## config.mk

```make
export PLATFORM = ihp-sg13g2
export DESIGN_NAME = aes_mem_ctrl
export DESIGN_NICKNAME = d
export VERILOG_FILES = /design/src/rtl/aes_mem_ctrl.sv
export SDC_FILE = /design/constraint.sdc
export NUM_CORES = 1
export LEC_CHECK = 0
export BUFFER_PORTS_ARGS = -buffer_cell sg13g2_buf_2
export CELL_PAD_IN_SITES_DETAIL_PLACEMENT = 1
export CELL_PAD_IN_SITES_GLOBAL_PLACEMENT = 1
export CORE_ASPECT_RATIO = 0.5
export CORE_MARGIN = 24
export CORE_UTILIZATION = 40
export DETAILED_ROUTE_END_ITERATION = 6
export GPL_TIMING_DRIVEN = 0
export PLACE_DENSITY = 0.92
export SYNTH_ARGS = -nofsm -noshare
export SYNTH_HDL_FRONTEND = slang
export SYNTH_SLANG_ARGS = --single-unit
```

## constraint.sdc

```tcl
create_clock -name clk -period 8.1 [get_ports clk]
set_clock_uncertainty 0.1 [all_clocks]
set_input_delay 0.81 -clock clk [delete_from_list [all_inputs] [get_ports clk]]
set_output_delay 0.81 -clock clk [all_outputs]
set_load 0.01 [all_outputs]
```

## src/rtl/aes_mem_ctrl.sv

```systemverilog
// ---------------------------------------------------------------------------
// aes_mem_ctrl
// Streams 128-bit blocks from a row-organised memory through an AES core and
// writes each result back. One block per FETCH/START/WAIT/WRITE round trip.
//
// Optional feature macro: AES_MEM_CTRL_TIMEOUT_EN
//   When defined, a WAIT-state watchdog aborts the run after TIMEOUT cycles
//   without core_done, setting err. When undefined, WAIT waits forever and
//   err is tied low.
//
// Ports
//   clk, rst              clock; asynchronous active-high reset
//   go, nblocks           run request and block count (sampled in IDLE only)
//   mem_ren               pulse: memory read pointer advances by 4 rows
//   rd_row0..3            current memory rows (combinational from memory)
//   mem_wen, wr_row0..3   write strobe and result rows
//   core_start, core_din  core start pulse and input block {row0..row3}
//   core_done, core_dout  core result handshake (honoured only in WAIT)
//   busy, done, err       status: not-IDLE, end-of-run pulse, sticky abort
//   blk_cnt               blocks written in the current/last run
// ---------------------------------------------------------------------------
module aes_mem_ctrl #(
   parameter int TIMEOUT = 255,
   parameter int CNT_W   = 16
) (
   input  logic             clk,
   input  logic             rst,
   input  logic             go,
   input  logic [CNT_W-1:0] nblocks,
   output logic             mem_ren,
   input  logic [31:0]      rd_row0,
   input  logic [31:0]      rd_row1,
   input  logic [31:0]      rd_row2,
   input  logic [31:0]      rd_row3,
   output logic             mem_wen,
   output logic [31:0]      wr_row0,
   output logic [31:0]      wr_row1,
   output logic [31:0]      wr_row2,
   output logic [31:0]      wr_row3,
   output logic             core_start,
   output logic [127:0]     core_din,
   input  logic             core_done,
   input  logic [127:0]     core_dout,
   output logic             busy,
   output logic             done,
   output logic             err,
   output logic [CNT_W-1:0] blk_cnt
);

   typedef enum logic [2:0] {
      S_IDLE, S_FETCH, S_START, S_WAIT, S_WRITE, S_FIN
   } state_t;

   state_t             r_state, w_next;
   logic [CNT_W-1:0]   r_nblocks;
   logic [CNT_W-1:0]   r_blk_cnt;
   logic [CNT_W-1:0]   w_blk_inc;
   logic [127:0]       r_core_din;
   logic [127:0]       r_wr;
   logic               w_accept;

   assign w_blk_inc = r_blk_cnt + 1'b1;
   assign w_accept  = (r_state == S_IDLE) && go;

`ifdef AES_MEM_CTRL_TIMEOUT_EN
   localparam int TO_W = (TIMEOUT > 1) ? $clog2(TIMEOUT + 1) : 1;
   logic [TO_W-1:0] r_wait_cnt;
   logic            r_err;
   logic            w_timeout;

   // Counter holds the number of WAIT cycles already completed, so the
   // TIMEOUT-th WAIT cycle is the one that sees TIMEOUT-1.
   assign w_timeout = (r_wait_cnt == TO_W'(TIMEOUT - 1));
   assign err       = r_err;
`else
   assign err       = 1'b0;
`endif

   // ---------------- state register ----------------
   always_ff @(posedge clk or posedge rst) begin
      if (rst) r_state <= S_IDLE;
      else     r_state <= w_next;
   end

   // ---------------- next-state logic ----------------
   always_comb begin
      w_next = r_state;
      case (r_state)
         S_IDLE:  if (go) w_next = (nblocks != '0) ? S_FETCH : S_FIN;
         S_FETCH: w_next = S_START;
         S_START: w_next = S_WAIT;
         S_WAIT: begin
            if (core_done) w_next = S_WRITE;
`ifdef AES_MEM_CTRL_TIMEOUT_EN
            else if (w_timeout) w_next = S_FIN;
`endif
         end
         S_WRITE: w_next = (w_blk_inc == r_nblocks) ? S_FIN : S_FETCH;
         S_FIN:   w_next = S_IDLE;
         default: w_next = S_IDLE;
      endcase
   end

   // ---------------- datapath ----------------
   always_ff @(posedge clk or posedge rst) begin
      if (rst) begin
         r_nblocks  <= '0;
         r_blk_cnt  <= '0;
         r_core_din <= '0;
         r_wr       <= '0;
      end else begin
         // Any accepted go (including nblocks=0) starts a fresh count.
         if (w_accept) begin
            r_nblocks <= nblocks;
            r_blk_cnt <= '0;
         end
         if (r_state == S_FETCH)
            r_core_din <= {rd_row0, rd_row1, rd_row2, rd_row3};
         if ((r_state == S_WAIT) && core_done)
            r_wr <= core_dout;
         if (r_state == S_WRITE)
            r_blk_cnt <= w_blk_inc;
      end
   end

`ifdef AES_MEM_CTRL_TIMEOUT_EN
   always_ff @(posedge clk or posedge rst) begin
      if (rst) begin
         r_wait_cnt <= '0;
         r_err      <= 1'b0;
      end else begin
         if (w_accept)                 r_err      <= 1'b0;
         if (r_state == S_START)       r_wait_cnt <= '0;
         else if (r_state == S_WAIT)   r_wait_cnt <= r_wait_cnt + 1'b1;
         if ((r_state == S_WAIT) && !core_done && w_timeout)
            r_err <= 1'b1;
      end
   end
`endif

   // ---------------- outputs ----------------
   // Strobes decode straight from the state register: each state lasts one
   // cycle except WAIT/IDLE, so every strobe is naturally a single pulse.
   assign mem_ren    = (r_state == S_FETCH);
   assign core_start = (r_state == S_START);
   assign mem_wen    = (r_state == S_WRITE);
   assign done       = (r_state == S_FIN);
   assign busy       = (r_state != S_IDLE);
   assign blk_cnt    = r_blk_cnt;
   assign core_din   = r_core_din;
   assign wr_row0    = r_wr[127:96];
   assign wr_row1    = r_wr[95:64];
   assign wr_row2    = r_wr[63:32];
   assign wr_row3    = r_wr[31:0];

endmodule

```

# ---- After elaboration in Yosys (flattened, before gate mapping)
# Index checks and enable logic that the tools add are counted.
dict set report totals {
  out_inout_bits 278
  input_bits 276
  word_cells 28
  register_bits 291
}
dict set report classes {
  mux 7
  n_reduce_logical 7
  n_eq_ne 8
  n_addsub 1
}
# cell n
set op_table {}
lappend op_table {{$mux 16} 2}
lappend op_table {{$add 16x1->16 const B} 1}
lappend op_table {{$eq 16x16->1} 1}
lappend op_table {{$reduce_bool 16->1} 1}
lappend op_table {{$pmux 3 s5} 1}
lappend op_table {{$mux 3} 4}
lappend op_table {{$eq 3x2->1 const B} 2}
lappend op_table {{$eq 3x3->1 const B} 2}
lappend op_table {{$ne 2x2->1 const B} 2}
lappend op_table {{$eq 3x1->1 const B} 1}
lappend op_table {{$logic_not 3->1} 1}
lappend op_table {{$reduce_bool 3->1} 1}
lappend op_table {{$logic_and 1x1->1} 2}
lappend op_table {{$reduce_and 2->1} 1}
lappend op_table {{$reduce_bool 2->1} 1}

# ---- Depth between registers and ports, before layout
# Gate-level depths: netlist of the first run.
dict set report logic_depth {
  depth_word 4
  mapped_depth 8
  depth_no_buf 6
}

# ---- Least setup slack after synthesis of the first run
# OpenSTA, ideal clock, no wires.
dict set report synth_path {
  kind {input to register}
  startpoint {in core_done}
  endpoint {reg r_wr[0]}
  setup_ps 122
  stages 5
  t_arrival_ps 1615
  required_ps 7878
  path_slack_ps 6263
  n_path_buf 2
  cell_sequence {nand3_1 -> nor2_1 -> buf_1 -> buf_1 -> mux2_1}
}
dict set report synth_between {
  elab_chain_cells 1
}
# element line_no
set synth_lines {}
lappend synth_lines {{start: declaration} 42} ;# input logic core_done,
lappend synth_lines {{$logic_and 1x1->1} 119} ;# if ((r_state == S_WAIT) && core_done)
lappend synth_lines {{end signal: assignment} 120} ;# r_wr <= core_dout;
lappend synth_lines {{end: declaration} 59} ;# logic [127:0] r_wr;
# No other way between the ends.
# A chain may end at the register's enable or synchronous reset.

# ---- Worst setup path after layout of the first run
dict set report layout_path {
  startpoint {reg r_state[1]}
  endpoint {out mem_wen}
}
dict set report layout_between {
  elab_chain_cells 1
}
# element line_no
set layout_lines {}
lappend layout_lines {{start: declaration} 54} ;# state_t r_state, w_next;
lappend layout_lines {{start signal: assignment} 82} ;# else r_state <= w_next;
lappend layout_lines {{$eq 3x3->1} 146} ;# assign mem_wen = (r_state == S_WRITE);
lappend layout_lines {{end: declaration} 35} ;# output logic mem_wen,
# No other way between the ends.

==> results of run 1 <==
## report_power, final
group          switching, mW  internal [mW]
logic                  0.829          0.939
clock network          0.449          0.898
registers              0.303           2.91
## logic make-up (layout without fill, tap and decap cells)
family / after synthesis / after routing
other: 1 / 1
buffers and inverters: 58 / 748
flip-flops: 291 / 291
XOR/XNOR: 17 / 17
AND/OR/NAND/NOR: 93 / 93
multiplexers: 273 / 273
AO/OA/AOI/OAI: 51 / 51
## critical path, cell delays in order, from the launching register on
cell and delay (ns):
dfrbpq_1 0.17, buf_1 0.08, buf_1 0.14, nor2_1 0.22
nand2_1 0.10, buf_1 0.17, inv_1 0.16, buf_1 0.16
buf_2 0.12
## worst max-delay path by stage
| stage | startpoint | end |
|---|---|---|
| floorplan | rst | blk_cnt[0] |
| global placement | rst | core_din[81] |
| detailed placement | rst | core_din[61] |
| CTS | r_state[1] | mem_wen |
| global route | r_state[1] | mem_wen |
| finish | r_state[1] | mem_wen |
## sequential cells by signal (all words and copies together) (netlist names)
register   cells
blk_cnt       16
core_din     128
r_nblocks     16
r_state        3
r_wr         128
## cell type report
type | count | share of cell area [%]
Timing Repair Buffer | 640 | 19.33
Buffer | 51 | 1.460
Sequential cell | 291 | 48.81
Inverter | 7 | 0.1305
Tie cell | 1 | 0.02485
Multi-Input combinational cell | 434 | 22.48
Clock buffer | 50 | 7.765
## synth_stat cells (all sizes together) (3+ instances only)
cell type	number	area, sq um
nand3b	3	38.10
mux2	273	4953
o21ai	31	281.2
a21oi	8	72.58
a21o	9	114.3
dfrbpq	291	14260
nor2	15	108.9
nor3	12	108.9
xnor2	10	145.2
nor4	7	87.09
nand2	12	87.09
nor2b	6	54.43
nand4	8	87.09
a221oi	3	43.55
inv	7	38.10
buf	51	426.4
nand2b	9	81.65
nand3	13	117.9
and2	5	45.36
xor2	7	101.6
## per-layer routing
metal,wire [um],up-vias
Metal1,-,4405
Metal4,3166,0
Metal2,48740,5081
Metal3,23470,300
Metal5,0,-
## through the flow
stage	hold WS [ns]	setup WS, ns	util (%)	instances	total power, mW
global placement	0.2075	0.5192	50.83	1336	4.881
floorplan	0.2050	2.073	-	784	4.031
CTS	0.2179	5.590	56.43	1473	6.337
finish	0.2151	5.593	56.45	1474	6.327
global route	0.2253	5.442	56.45	1474	6.526
detailed placement	0.2086	5.536	52.05	1423	4.963
==> results.py, run 1 <==
metrics = {
    "die": {
        "die_w_um": 374.3,
        "core_area_sq_um": 51740,
        "well_tap_count": 0,
        "die_h_um": 211.1,
        "design.die.area_sq_um": 79030,
        "num_rows": 42,
        "start_util_pct": 41.15,
        "io_pins": 554,
    },
    "timing": {
        "rsz0062_at_grt": "false",
        "setup_viol": 0,
        "hold_viol": 0,
        "max_slew.worst_pin.slew_ns": 0.3628,
        "finalCriticalPeriod_ns": 2.507,
        "period_share_pct": 30.95,
        "finalMaxSlewViolations": 0,
        "tns_ns": 0,
        "drv_fanout": 0,
        "relSlewSlack_pct": 85.53,
        "fmax_ghz": 0.3989,
    },
    "cells_and_area": {
        "areaGrowthSynthToFinish_pct": 37.17,
        "design_area_sq_um": 29210,
        "diodes": 0,
        "layout-drive-gt1-share_pct": 41.52,
        "layout_common_cells": "557 x buf_2, 291 x dfrbpq_1, 273 x mux2_1",
        "nNetsFinal": 1748,
        "regArea_sq_um": 14260,
        "layout_commonest_cell": "buf_2",
        "num-fill-cells": 3072,
        "multiInputGateArea_sq_um": 6565,
    },
    "worst_setup_path": {
        "cp-start-kind": "register",
        "cp_max_fo": 8,
        "r2r_cells": 10,
        "rr_startpoint": "blk_cnt[0]",
        "cp.required_ns": 7.19,
        "end_kind": "output pin",
        "rrSetupSlack_ns": 5.89,
        "r2r-end": "r_state[2]",
        "worstPathArrival_ns": 1.60,
        "path_class": "register to output pin",
    },
    "global_routing": {
        "grt-busiest-layer": "Metal2",
        "grt_pass1_vias": 10070,
        "grt_overflow_total": 0,
        "metal3_usage_pct": 13.93,
        "grt_use_metal4_pct": 0.6899,
        "antenna_found_initial": 0,
        "grt_pass1_wl_um": 101600,
        "grt_max_degree": 11,
        "gr-usage-metal2_pct": 35.79,
        "grt.total_usage_pct": 12.02,
    },
    "synthesis": {
        "synth_compound_area_share_pct": 2.403,
        "synthXorXnorAreaFrac_pct": 1.159,
        "synth.yosys.seq_area_share_pct": 66.95,
        "avgSynthCellArea_sq_um": 27.16,
        "syn_area_sq_um": 21290,
        "synth_comb_area_leader": "multiplexers",
        "synthMuxAreaShare_pct": 23.26,
        "ys_warn_count": 1,
        "synthSimpleGateAreaFrac_pct": 4.005,
        "synth-seq-cells": 291,
        "syn_inst": 784,
        "post_synth_num_cell_types": 28,
        "synthFlopType": "dfrbpq_1",
        "synth_nets": 1060,
    },
    "clocking": {
        "cts_tree": "done",
        "cts_max_level": 3,
        "clockBufferDepth": 3,
        "clock_latency_ns": 0.27,
        "cts_buffers": 46,
        "cts_setup_buffers": 0,
        "clock_sinks": 291,
        "cts.clk_slew.worst_paths_ns": 0.02,
        "hold_buffers": 0,
        "ctsResizeCount": 0,
        "root_buffer": "buf_16",
    },
    "hold_path": {
        "whs_endpoint": "r_wr[54]",
        "hold_start": "r_wr[54]",
        "hold_class": "register to register",
        "holdPathStages": 1,
    },
    "pwr": {
        "ir_drop_v": 0.002558,
        "p_leak_nw": 1515,
        "powerDensity_nw_per_um2": 216.6,
    },
    "drt": {
        "vias_per_cell": 6.639,
        "routed_wl_um": 75380,
        "num_vias": 9786,
        "ant_nets": 0,
        "dr.pass1.iters": 4,
        "detail_route.iter0.violations": 565,
        "wire_per_inst_um": 51.14,
        "drc": 0,
    },
    "place": {
        "dpl_cell_area_sq_um": 26930,
        "io_buffers": 552,
        "gp_congestion": 0.5742,
        "dp_hpwl_um": 62220,
    },
    "job": {
        "cap_violations": 0,
    },
    "outcome": {
        "status": "finished, final reports clean",
    },
}
(Power assumes the default switching activity.)
==> inputs of run 2 (changes only) <==
CORE_UTILIZATION = 36   (was 40)
PLACE_DENSITY = 0.88   (was 0.92)
clock period = 2.05 ns   (was 8.1 ns; I/O delays follow)
==> run 2 against run 1 <==
Global-route usage rose by 0.12 points; first-iteration DRC count is 80% higher; critical path depth is the same; utilization fell by 0.47 points; sequential cell count unchanged; final area rose by 9.5%; setup slack got worse by 5.5 ns; critical endpoint is now core_din[39].
==> results.py, run 2 (same netlist as run 1, synthesis figures left out) <==
metrics = {
    "drt": {
        "wire_per_inst_um": 52.03,
        "num_vias": 10860,
        "ant_nets": 0,
        "routed_wl_um": 85580,
        "detail_route.iter0.violations": 1018,
        "metal4WireLength_um": 4934,
        "vias_per_cell": 6.604,
        "wl_metal2_um": 55800,
        "wl_metal3_um": 24840,
        "dr.pass1.iters": 5,
        "drc": 0,
    },
    "cells_and_area": {
        "layout_common_cells": "566 x buf_2, 291 x dfrbpq_1, 273 x mux2_1",
        "final_cells": 1645,
        "diodes": 0,
        "areaGrowthSynthToFinish_pct": 50.27,
        "layout_commonest_cell": "buf_2",
        "layout-drive-gt1-share_pct": 37.93,
        "nNetsFinal": 1919,
        "utilization_pct": 55.97,
        "design_area_sq_um": 32000,
    },
    "global_routing": {
        "grt.total_usage_pct": 12.14,
        "metal3_usage_pct": 12.91,
        "grt_max_degree": 11,
        "grt_pass1_wl_um": 111500,
        "antenna_found_initial": 0,
        "grt_overflow_total": 0,
        "grt-busiest-layer": "Metal2",
        "grt_pass1_vias": 10630,
        "gr-usage-metal2_pct": 37.62,
        "grt_use_metal4_pct": 0.9216,
    },
    "clocking": {
        "clock_sinks": 291,
        "cts_buffers": 46,
        "cts_max_level": 3,
        "cts.clk_slew.worst_paths_ns": 0.03,
        "clockBufferDepth": 3,
        "clock_latency_ns": 0.27,
        "cts_tree": "done",
        "root_buffer": "buf_16",
    },
    "worst_setup_path": {
        "cp.required_ns": 2.09,
        "max_stage_delay_ns": 0.28,
        "rrSetupSlack_ns": 0.07,
        "crit_chain": "buf_1 -> inv_1 -> nor3_2 -> buf_1 -> buf_2 -> buf_1 -> buf_1 -> mux2_1",
        "cp.depth": 8,
        "rr_startpoint": "r_state[0]",
        "r2r-end": "core_din[39]",
        "cp_slowest_cell": "buf_1",
        "cp-start-kind": "register",
        "r2r_cells": 8,
        "end_kind": "register",
        "worstPathArrival_ns": 2.02,
        "crit_family": "buffers and inverters",
        "cpMostUsedCell": "buf_1",
        "path_class": "register to register",
        "endpoint": "core_din[39]",
        "startpoint": "r_state[0]",
        "cp.buffers_inverters": 6,
        "cp_max_fo": 8,
    },
    "pwr": {
        "total_power_mw": 25.76,
        "p_leak_nw": 1706,
        "ir_drop_v": 0.009411,
        "powerDensity_nw_per_um2": 805.0,
    },
    "die": {
        "die_h_um": 220.0,
        "design.die.area_sq_um": 86210,
        "well_tap_count": 0,
        "start_util_pct": 37.25,
        "io_pins": 554,
        "die_w_um": 391.9,
        "num_rows": 44,
        "core_area_sq_um": 57160,
    },
    "timing": {
        "period_share_pct": 96.81,
        "fmax_ghz": 0.5039,
        "finalCriticalPeriod_ns": 1.985,
        "drv_fanout": 0,
        "max_slew.worst_pin.slew_ns": 0.3545,
        "hold_slack_ns": 0.03463,
        "relSlewSlack_pct": 85.86,
        "rsz0062_at_grt": "true",
        "fin_ws_ns": 0.06550,
        "hold_viol": 0,
        "finalMaxSlewViolations": 0,
        "setup_viol": 0,
        "tns_ns": 0,
    },
    "place": {
        "dp_slack_ns": -0.1114,
        "gp_congestion": 0.5029,
        "dpl_cell_area_sq_um": 26950,
        "dp_hpwl_um": 62130,
        "dp.cells": 1425,
        "io_buffers": 552,
    },
    "job": {
        "cap_violations": 0,
    },
    "outcome": {
        "status": "finished, final reports clean",
    },
    "hold_path": {
        "hold_class": "input pin to register",
    },
}
[run 2: worst min-delay path by stage]
stage               depth (start not counted)      startpoint  slack, ns            end
finish                                      2      rd_row3[5]       0.03    core_din[5]
global route                                2  core_dout[112]     -0.007      r_wr[112]
CTS                                         2      rd_row3[5]   0.000006    core_din[5]
detailed placement                          1    core_din[62]       0.21   core_din[62]
global placement                            1   core_din[108]       0.21  core_din[108]
floorplan                                   1    r_nblocks[0]       0.21   r_nblocks[0]
[run 2: power breakdown]
part           switching [mW]  internal, mW
Combinational            3.59          3.90
Sequential               1.33          11.5
Clock                    1.90          3.55
Total                    6.82          18.9
[run 2: worst register-to-register path: stages, from the launching register on]
cell      delay [ns]
dfrbpq_1        0.16
buf_1           0.13
inv_1           0.11
nor3_2          0.20
buf_1           0.21
buf_2           0.21
buf_1           0.18
buf_1           0.28
mux2_1          0.26
[run 2: timing repair]
item / in CTS / in global routing
hold endpoints to repair: 134 / 33
pin swaps: 1 / 1
setup buffers: 1 / 1
gates resized for setup: 4 / 7
endpoints found under the setup margin: 88 / 38
hold buffers: 134 / 33
[run 2: layout make-up]
cell class,instances,area [sq um]
clock buffer,50,2268
multi-input combinational,434,6575
sequential,291,14260
timing repair buffer,811,8419
buffer,51,426.4
fill,3407,25170
tie,1,7.258
inverter,7,43.55
[run 2: routing by layer]
layer	up-vias	part of all wire [%]
Metal4	2	5.8
Metal3	442	29
Metal1	4755	-
Metal2	5665	65
Metal5	-	0.0070
